## config.mk

```make
export PLATFORM = ihp-sg13g2
export DESIGN_NAME = srjk_ff_bank
export DESIGN_NICKNAME = d
export VERILOG_FILES = /design/src/rtl/srjk_ff_bank.sv
export SDC_FILE = /design/constraint.sdc
export NUM_CORES = 1
export LEC_CHECK = 0
export BUFFER_PORTS_ARGS = -buffer_cell sg13g2_buf_4
export CORE_AREA = 24 24 87 90
export CTS_CLUSTER_DIAMETER = 120
export CTS_CLUSTER_SIZE = 7
export DETAILED_ROUTE_END_ITERATION = 8
export DIE_AREA = 0 0 111 114
export PLACE_DENSITY = 0.38
export SYNTH_ARGS = -nofsm -noshare
export SYNTH_HDL_FRONTEND = slang
export SYNTH_SLANG_ARGS = --single-unit
```

## constraint.sdc

```tcl
create_clock -name CK -period 1.1 [get_ports CK]
set_input_delay 0.22 -clock CK [delete_from_list [all_inputs] [get_ports CK]]
set_output_delay 0.22 -clock CK [all_outputs]
set_load 0.1 [all_outputs]
```

## src/rtl/srjk_ff_bank.sv

```systemverilog
// srjk_ff_bank: bank of WIDTH flip-flops with a run-time selectable function
// (SR, JK, D or T), per-bit synchronous clear/preset, a clock enable and
// registered per-bit change pulses.
// Optional feature macro: SRJK_FF_ILLEGAL_FLAG_EN adds sticky per-bit flags
// for the SR "both inputs high" condition; without it ERR is tied low.
module srjk_ff_bank #(
  parameter int               WIDTH     = 2,
  parameter logic [WIDTH-1:0] RESET_VAL = '0
) (
  input  logic             CK,
  input  logic             CLR,
  input  logic [1:0]       MODE,
  input  logic             CE,
  input  logic [WIDTH-1:0] SC,
  input  logic [WIDTH-1:0] PR,
  input  logic [WIDTH-1:0] S,
  input  logic [WIDTH-1:0] R,
  input  logic             ERR_CLR,
  output logic [WIDTH-1:0] Q,
  output logic [WIDTH-1:0] QBAR,
  output logic [WIDTH-1:0] CHG,
  output logic [WIDTH-1:0] ERR
);

  localparam logic [1:0] MODE_SR = 2'd0;
  localparam logic [1:0] MODE_JK = 2'd1;
  localparam logic [1:0] MODE_D  = 2'd2;
  localparam logic [1:0] MODE_T  = 2'd3;

  logic [WIDTH-1:0] r_q;
  logic [WIDTH-1:0] r_qbar;
  logic [WIDTH-1:0] r_chg_pend;
  logic [WIDTH-1:0] r_chg;
  logic [WIDTH-1:0] w_q_nxt;

  // Per-bit next state: SC beats PR, both beat CE, then the MODE function.
  always_comb begin
    w_q_nxt = r_q;
    for (int i = 0; i < WIDTH; i++) begin
      if (SC[i]) begin
        w_q_nxt[i] = 1'b0;
      end else if (PR[i]) begin
        w_q_nxt[i] = 1'b1;
      end else if (CE) begin
        case (MODE)
          MODE_SR: begin
            case ({S[i], R[i]})
              2'b10:   w_q_nxt[i] = 1'b1;
              2'b01:   w_q_nxt[i] = 1'b0;
              default: w_q_nxt[i] = r_q[i];
            endcase
          end
          MODE_JK: begin
            case ({S[i], R[i]})
              2'b10:   w_q_nxt[i] = 1'b1;
              2'b01:   w_q_nxt[i] = 1'b0;
              2'b11:   w_q_nxt[i] = ~r_q[i];
              default: w_q_nxt[i] = r_q[i];
            endcase
          end
          MODE_D:  w_q_nxt[i] = S[i];
          MODE_T:  w_q_nxt[i] = S[i] ^ r_q[i];
          default: w_q_nxt[i] = r_q[i];
        endcase
      end
    end
  end

  // State, its complement, and a two-step change pulse (detect, then present).
  always_ff @(posedge CK or posedge CLR) begin
    if (CLR) begin
      r_q        <= RESET_VAL;
      r_qbar     <= ~RESET_VAL;
      r_chg_pend <= '0;
      r_chg      <= '0;
    end else begin
      r_q        <= w_q_nxt;
      r_qbar     <= ~w_q_nxt;
      r_chg_pend <= w_q_nxt ^ r_q;
      r_chg      <= r_chg_pend;
    end
  end

  assign Q    = r_q;
  assign QBAR = r_qbar;
  assign CHG  = r_chg;

`ifdef SRJK_FF_ILLEGAL_FLAG_EN
  logic [WIDTH-1:0] r_err;
  logic [WIDTH-1:0] w_viol;

  // An SR "11" only counts when the function actually gets to evaluate it.
  always_comb begin
    w_viol = '0;
    if ((MODE == MODE_SR) && CE) begin
      w_viol = S & R & ~SC & ~PR;
    end
  end

  // Sticky flags; a new violation wins over a simultaneous clear request.
  always_ff @(posedge CK or posedge CLR) begin
    if (CLR) begin
      r_err <= '0;
    end else begin
      r_err <= w_viol | (ERR_CLR ? '0 : r_err);
    end
  end

  assign ERR = r_err;
`else
  logic w_unused_err_clr;
  assign w_unused_err_clr = ERR_CLR;
  assign ERR = '0;
`endif

endmodule

```

==> out/metrics.cfg, run 1 <==
[yosys]
syn-mean-instance-area_um2 = 15.1
synth-main-ff-cell = dfrbpq_1
synth_area_leaders = dfrbpq_1, a21oi_1, inv_1
synth-seq-cells = 8
syn-cell-area_um2 = 844
synth_top_area_share_pct = 46.5
synthDistinctLibCells = 18
syn-instance-count = 56
synth_top_area_cell = dfrbpq_1
synth_seq_area_share_pct = 46.5
ys.warnings.count = 1
synthTopCellsByCount = a21oi_1, dfrbpq_1, inv_1, nand2b_1, o21ai_1

[detailed_routing]
drtIter0Drc = 21
drt-total-wl_um = 1830
drtPass1Iterations = 3
metal2_length_um = 940
drt-wirelength-per-cell_um = 23.4
drt-vias-per-instance = 5.62
ant_nets = 0
route.metal3.wl_um = 889
vias = 438
drc = 0
dr_wl_metal4_um = 0

[floorplanning]
dieArea_um2 = 12700
io_pins = 22
row_count = 16
die_w_um = 111
die_h_um = 114
nWellTaps = 0
start_util_pct = 22.2
coreArea_um2 = 3800

[power]
clockPowerShare_pct = 14.7
p_sw_share_pct = 26.5
p_leak_nw = 168
pwr-share-comb_pct = 27.0
internal-power_mw = 0.549
vdd_drop_max_v = 0.00156
power_density_nw_per_um2 = 654
switchingPower_mw = 0.198
power_frac_seq_pct = 58.3

[sta]
rsz0062_at_grt = false
slew_headroom_pct = 91.5
finalSetupViolCount = 0
maxSlewViolCount = 0
fin_crit_ns = 0.846
drv_fanout = 0
period_share_pct = 76.9
worst_pin_slew_ns = 0.214
fin_setup_tns_ns = 0
clock_skew_ns = 0.0000404
clock.fmax_mhz = 1180
finalHoldViolCount = 0

[cells_and_area]
design_area_um2 = 1140
antennaDiodeCount = 0
areaGrowthSynthToFinish_pct = 35.5
nNetsFinal = 94
final_cell_count_no_fill = 78
drive_gt1_share_pct = 32.1

[place]
dp.cells = 75
place_hpwl_um = 1560
place_congestion = 0.483
post_dp_cell_area_um2 = 1120
portBuffers = 18

[grt]
grtUsageTotal_pct = 2.22
grt_max_degree = 9
grt_pass1_vias = 498
grt_overflow = 0
grt_pass1_wl_um = 2960
antenna_found_initial = 0

[worst_hold_path]
min_path_type = register to register

[clock_tree]
cts_root_buf = buf_2
h-tree-depth = 1
ctsResizeCount = 0
clock-sinks = 8
clockBufferDepth = 2
cts_tree = built
cts_buffers = 3
clk_latency_ns = 0.15
path_clk_slew_ns = 0.04
post-cts-setup-buffers = 0
ctsHoldBuffers = 0

[worst_setup_path]
critPathSlowestCell = dfrbpq_2
ff2ff_path_depth = 5
worst_ep_arrival_time_ns = 0.88
regToRegSetupSlack_ns = 0.25
cp_max_fo = 6
path_cells = nand3b_1 > a21oi_1 > a221oi_1 > or4_1 > nand3_1
endpoint = r_chg_pend[0]
timing.rr.end = r_chg_pend[0]
cp_num_cells = 5
worst-path-buf-inv = 0
cp-start-kind = register
cp.required_ns = 1.13
timing.rr.start = Q[0]
criticalPathCategory = register to register
cp_top_family = simple AND/OR/NAND/NOR gates
critical_path.max_stage_delay_ns = 0.22
startpoint = Q[0]
endpoint_kind = register

[outcome]
status = finished clean

[flow_run]
maxCapViolCount = 0

==> kinds of logic after synthesis <==
| kind of cell | synth area share (%) |
|---|---|
| AOI/OAI and AO/OA | 21.9 |
| DFF | 46.5 |
| and+or+nand+nor | 24.5 |
| other | 0.860 |
| buffers and inverters | 6.24 |
==> per-layer routing <==
metal	vias up	global-route usage [%]	share of wire (%)
Metal1	248	-	-
Metal2	190	5.28	51
Metal3	0	3.78	49
Metal4	0	0	0
Metal5	-	0	0
==> power by group through the flow <==
stage	Sequential [mW]	Clock [mW]	Combinational, mW
floorplan	0.493	0	0.0796
global placement	0.440	0	0.203
detailed placement	0.440	0	0.203
CTS	0.436	0.113	0.203
global route	0.438	0.122	0.216
finish	0.436	0.110	0.202
==> cell type report <==
cell class / count / area (um2)
Sequential cell: 8 / 396
Tie cell: 2 / 14.5
Fill cell: 285 / 2660
Timing Repair Buffer: 20 / 276
Multi-Input combinational cell: 38 / 392
Inverter: 7 / 38.1
Clock buffer: 3 / 27.2
==> state kept, by name, indices dropped and copies added, names as in the netlist <==
name and count:
CHG 2, QBAR 2, Q 2, r_chg_pend 2
==> layout by cell type, fill, tap and decap left out <==
master	n
a21o_1	2
inv_1	7
nor3_1	2
or2_1	2
buf_2	3
dfrbpq_1	6
a221oi_1	2
tielo	2
dfrbpq_2	2
nor2_1	2
nand3_1	2
nand2b_1	4
nor2b_2	2
nand4_1	2
a22oi_1	2
nand3b_1	2
buf_4	18
a21oi_1	8
buf_1	2
or4_1	2
o21ai_1	4
==> through the flow <==
stage	total power, mW	util [%]	hold slack (ns)	setup WS, ns
floorplan	0.572	-	0.184	0.119
global placement	0.643	29.3	0.184	0.115
detailed placement	0.643	29.3	0.184	0.120
CTS	0.752	30.1	0.197	0.262
global route	0.776	30.1	0.201	0.160
finish	0.747	30.1	0.196	0.254
==> worst min path at each step <==
stage	cells after the start	endpoint	startpoint	slack, ns
after floorplan	0	CHG[0]	r_chg_pend[0]	0.18
after global placement	0	CHG[0]	r_chg_pend[0]	0.18
after detailed placement	0	CHG[0]	r_chg_pend[0]	0.18
after CTS	0	CHG[1]	r_chg_pend[1]	0.20
after global routing	0	CHG[0]	r_chg_pend[0]	0.20
final	0	CHG[0]	r_chg_pend[0]	0.20
No activity file was read; power rests on OpenSTA's default activity.
==> run 2: changes to the inputs <==
- ABC_AREA: unset -> 1
- clock period: 1.1 -> 0.84 ns (I/O delays scaled with it)
==> run 2 against run 1 <==
Against the previous run: total power rose by 29%; largest power group unchanged; final area rose by 0.95%; critical path type unchanged; sequential power rose by 30%.
==> out/metrics.cfg, run 2 <==
[yosys]
synth_comb_area_leader = simple AND/OR/NAND/NOR gates
syn-instance-count = 61
synth_top_area_share_pct = 47.3
synth_top_area_cell = dfrbpq_1
synth-main-ff-cell = dfrbpq_1
synth_xor_area_share_pct = 0
synth-seq-cells = 8
syn-cell-area_um2 = 829
synth_compound_area_share_pct = 4.38
syn-mean-instance-area_um2 = 13.6
synthTopCellsByCount = nand2_1, inv_1, dfrbpq_1, nand3_1, nand2_2
synth_area_leaders = dfrbpq_1, nand2_1, nand3_1
synthSimpleGateAreaFrac_pct = 35.4
synth_seq_area_share_pct = 47.3
synth_mux_area_share_pct = 0
synthDistinctLibCells = 11
synth.most_common_cell = nand2_1
ys.warnings.count = 1

[cells_and_area]
antennaDiodeCount = 0
layout_commonest_cell = buf_4
final_cell_mix = buf_4, inv_1, nand2_1
nNetsFinal = 101
design_area_um2 = 1150
fillers = 271
areaGrowthSynthToFinish_pct = 39.2
final_cell_count_no_fill = 85
fin_util_pct = 30.3
drive_gt1_share_pct = 45.9

[clock_tree]
cts_buffers = 3
cts_root_buf = buf_2
clockBufferDepth = 2
ctsHoldBuffers = 0
clock-sinks = 8
path_clk_slew_ns = 0.05
h-tree-depth = 1
clk_latency_ns = 0.15
cts_tree = built

[sta]
clock_skew_ns = 0.0000130
slew_headroom_pct = 91.2
rsz0062_at_grt = false
fin_crit_ns = 0.759
clock.fmax_mhz = 1320
period_share_pct = 90.4
finalHoldViolCount = 0
drv_fanout = 0
maxSlewViolCount = 0
worst_pin_slew_ns = 0.221
fin_setup_tns_ns = 0
finalSetupViolCount = 0

[floorplanning]
row_count = 16
io_pins = 22
dieArea_um2 = 12700
nWellTaps = 0
coreArea_um2 = 3800
die_w_um = 111
start_util_pct = 21.8
die_h_um = 114

[power]
vdd_drop_max_v = 0.00424
power_density_nw_per_um2 = 833
p_leak_nw = 169

[worst_setup_path]
path_cells = nand2_2 > nand2_1 > nand2_1 > nand3_1 > nand2_1 > nand2_2 > nand2_2 > nand2_1 > nand2_1
worst_ep_arrival_time_ns = 0.79
critPathSlowestCell = dfrbpq_2
cp.required_ns = 0.87
crit_top_cell = nand2_1
cp_top_family = simple AND/OR/NAND/NOR gates
endpoint_kind = register
critical_path.max_stage_delay_ns = 0.22
worst-path-buf-inv = 0
cp_max_fo = 7
cp-start-kind = register
criticalPathCategory = register to register

[place]
dp.cells = 78
post_dp_cell_area_um2 = 1090
place_hpwl_um = 1370
portBuffers = 18
place_congestion = 0.498

[worst_hold_path]
min_path_type = register to register

[grt]
antenna_found_initial = 0
grtUsageTotal_pct = 2.00
grt_pass1_vias = 427
grt_pass1_wl_um = 2690
grt_overflow = 0
grt_max_degree = 9

[detailed_routing]
drt-total-wl_um = 1710
ant_nets = 0
drt-wirelength-per-cell_um = 20.1
drc = 0
drtPass1Iterations = 2
vias = 387
drtIter0Drc = 27
drt-vias-per-instance = 4.55

[flow_run]
maxCapViolCount = 0

[outcome]
status = finished clean

==> run 2: repair_timing <==
| action | CTS | global route |
|---|---|---|
| setup endpoints to repair | 0 | 4 |
| setup buffers | 0 | 4 |
| endpoints found under the hold margin | 0 | 0 |
| gates resized for setup | 0 | 1 |
==> run 2: final timing paths <==
path	startpoint	end	slack (ns)	cells after the start
worst max-delay path	Q[0]	r_chg_pend[0]	0.08	9
worst min-delay path	r_chg_pend[1]	CHG[1]	0.20	0
worst max register to register	Q[0]	r_chg_pend[0]	0.08	9
worst min register to register	r_chg_pend[1]	CHG[1]	0.20	0
max in group asynchronous	CLR	Q[1]	0.42	2
min in group asynchronous	CLR	Q[0]	0.40	2
==> run 2: cell families (layout without fill, tap and decap cells) <==
| logic type | after synthesis | in the layout |
|---|---|---|
| compound gates | 4 | 4 |
| buf+inv | 15 | 38 |
| flops | 8 | 8 |
| other cells | 1 | 2 |
| simple gates | 33 | 33 |
==> run 2: area by class of cell <==
type	instances	area [um2]	share of cell area, %
flip-flops and latches	8	396	34.3
repair buffers	22	290	25.2
tie cells	2	14.5	1.26
multi-input cells	37	341	29.6
clock buffers	3	27.2	2.36
inverters	13	85.3	7.39
==> run 2: per-stage QoR <==
| step | hold slack, ns | power (mW) | worst slack [ns] |
|---|---|---|---|
| 2_1_floorplan | 0.184 | 0.735 | -0.0469 |
| 3_3_place_gp | 0.184 | 0.818 | 0.0409 |
| 3_5_place_dp | 0.184 | 0.819 | 0.0348 |
| 4_1_cts | 0.197 | 0.962 | 0.0561 |
| 5_1_grt | 0.202 | 1.01 | 0.000254 |
| 6_report | 0.197 | 0.961 | 0.0810 |
==> run 2: power breakdown <==
group | switching (mW) | internal (mW) | total (mW)
Sequential | 0.0119 | 0.555 | 0.567
Combinational | 0.167 | 0.0821 | 0.249
Clock | 0.0745 | 0.0704 | 0.145
Total | 0.253 | 0.708 | 0.961
==> run 2: routing by layer <==
layer	wire [um]	GRT usage [%]
Metal2	811	4.28
Metal3	894	3.78
Metal4	0	0
Metal5	0	0
==> run 3: changes to the inputs <==
- ABC_AREA: 1 -> unset
==> run 3 against run 2 <==
Against the previous run: fmax decreased by 5.6%; sequential share of layout area decreased by 3.0 points; clock power about the same; clock skew barely moved; critical path type unchanged; critical endpoint is now r_chg_pend[1]; largest cell class is now multi-input combinational cells.
==> out/metrics.cfg, run 3 (synthesis gave the netlist of run 1 again) <==
[worst_setup_path]
criticalPathCategory = register to register
worst_ep_arrival_time_ns = 0.84
endpoint_kind = register
cp.required_ns = 0.87
cp_max_fo = 5
cp-start-kind = register

[cells_and_area]
areaGrowthSynthToFinish_pct = 49.9
drive_gt1_share_pct = 29.0
seq_area_um2 = 396
nNetsFinal = 109
final_cell_mix = buf_4, buf_1, inv_1, a21oi_1, dfrbpq_1
multiInputGateArea_um2 = 397
design_area_um2 = 1260
fillers = 268
antennaDiodeCount = 0
layout_commonest_cell = buf_4

[detailed_routing]
drt-wirelength-per-cell_um = 19.9
drtPass1Iterations = 3
vias = 465
ant_nets = 0
drt-vias-per-instance = 5.00
drt-total-wl_um = 1850
drc = 0
drtIter0Drc = 20

[sta]
worst_pin_slew_ns = 0.205
rsz0062_at_grt = true
fin_crit_ns = 0.804
maxSlewViolCount = 0
fin_setup_tns_ns = 0
clock.fmax_mhz = 1240
clock_skew_ns = 0.000112
slew_headroom_pct = 91.8
period_share_pct = 95.7
finalSetupViolCount = 0
finalHoldViolCount = 0
drv_fanout = 0

[clock_tree]
cts_root_buf = buf_2
clk_latency_ns = 0.15
cts_tree = built
cts_buffers = 3
h-tree-depth = 1
clockBufferDepth = 2
ctsHoldBuffers = 0
clock-sinks = 8
path_clk_slew_ns = 0.05

[floorplanning]
start_util_pct = 22.2
die_h_um = 114
io_pins = 22
dieArea_um2 = 12700
nWellTaps = 0
die_w_um = 111
row_count = 16
coreArea_um2 = 3800

[place]
place_hpwl_um = 1590
place_congestion = 0.483
post_dp_cell_area_um2 = 1210
portBuffers = 18

[grt]
grt_pass1_vias = 494
grt_pass1_wl_um = 2890
grt_max_degree = 9
grtUsageTotal_pct = 2.15
antenna_found_initial = 0
grt_overflow = 0

[power]
p_leak_nw = 164
vdd_drop_max_v = 0.00588
power_density_nw_per_um2 = 788
finalPower_mw = 0.996

[outcome]
status = finished clean

[flow_run]
maxCapViolCount = 0

[worst_hold_path]
min_path_type = primary input to register

## run 3: changes by cell type in the layout (fill, tap and decap cells not counted), sizes merged, moves of 3 or more
cell and delta:
buf +13, inv -6, nand3 -6, o21ai +4
a21oi +4, nand2 -20, nor2 -3, nand2b +4
## run 3: power by group
group | switching, mW | internal (mW)
Combinational | 0.181 | 0.104
Sequential | 0.00905 | 0.559
Clock | 0.0718 | 0.0703
Total | 0.262 | 0.734
## run 3: final cells by class
| cell class | instances | area share (%) |
|---|---|---|
| Clock buffer | 3 | 2.15 |
| Inverter | 7 | 3.01 |
| Multi-Input combinational cell | 38 | 31.4 |
| Sequential cell | 8 | 31.3 |
| Tie cell | 2 | 1.15 |
| Timing Repair Buffer | 35 | 31.0 |
## run 3: worst max-delay path: stages, from the launching register on
cell and delay, ns:
dfrbpq_2 0.21, nand3b_1 0.12, a21oi_2 0.08, a221oi_1 0.05, or4_1 0.18, nand3_1 0.04
## run 3: through the flow
stage / setup slack (ns) / hold slack (ns) / std cells / util [%]
2_1_floorplan: -0.128 / 0.184 / 57 / -
3_3_place_gp: -0.0819 / 0.184 / 88 / 31.9
3_5_place_dp: -0.0818 / 0.184 / 88 / 31.9
4_1_cts: 0.0249 / 0.160 / 91 / 32.6
5_1_grt: -0.0286 / 0.153 / 93 / 33.3
6_report: 0.0358 / 0.162 / 93 / 33.3
## run 3: layer usage
layer	routed length [um]	track usage [%]	share of wire, %
Metal3	879	3.55	47
Metal2	975	5.28	53
Metal5	0	0	0
Metal4	0	0	0
## run 3: timing repair
action / in CTS / in global routing
endpoints found under the setup margin: 0 / 4
setup buffers: 0 / 2
endpoints found under the hold margin: 0 / 0
resized for setup: 0 / 2
## run 3: final timing paths
check,start,to,slack [ns],cells after the start
setup reg to reg,Q[1],r_chg_pend[1],0.04,5
hold / removal,SC[0],QBAR[0],0.16,2
hold reg to reg,r_chg_pend[0],CHG[0],0.20,0
min in group asynchronous,CLR,Q[1],0.39,2
setup / recovery,Q[1],r_chg_pend[1],0.04,5
max in group asynchronous,CLR,QBAR[0],0.43,2
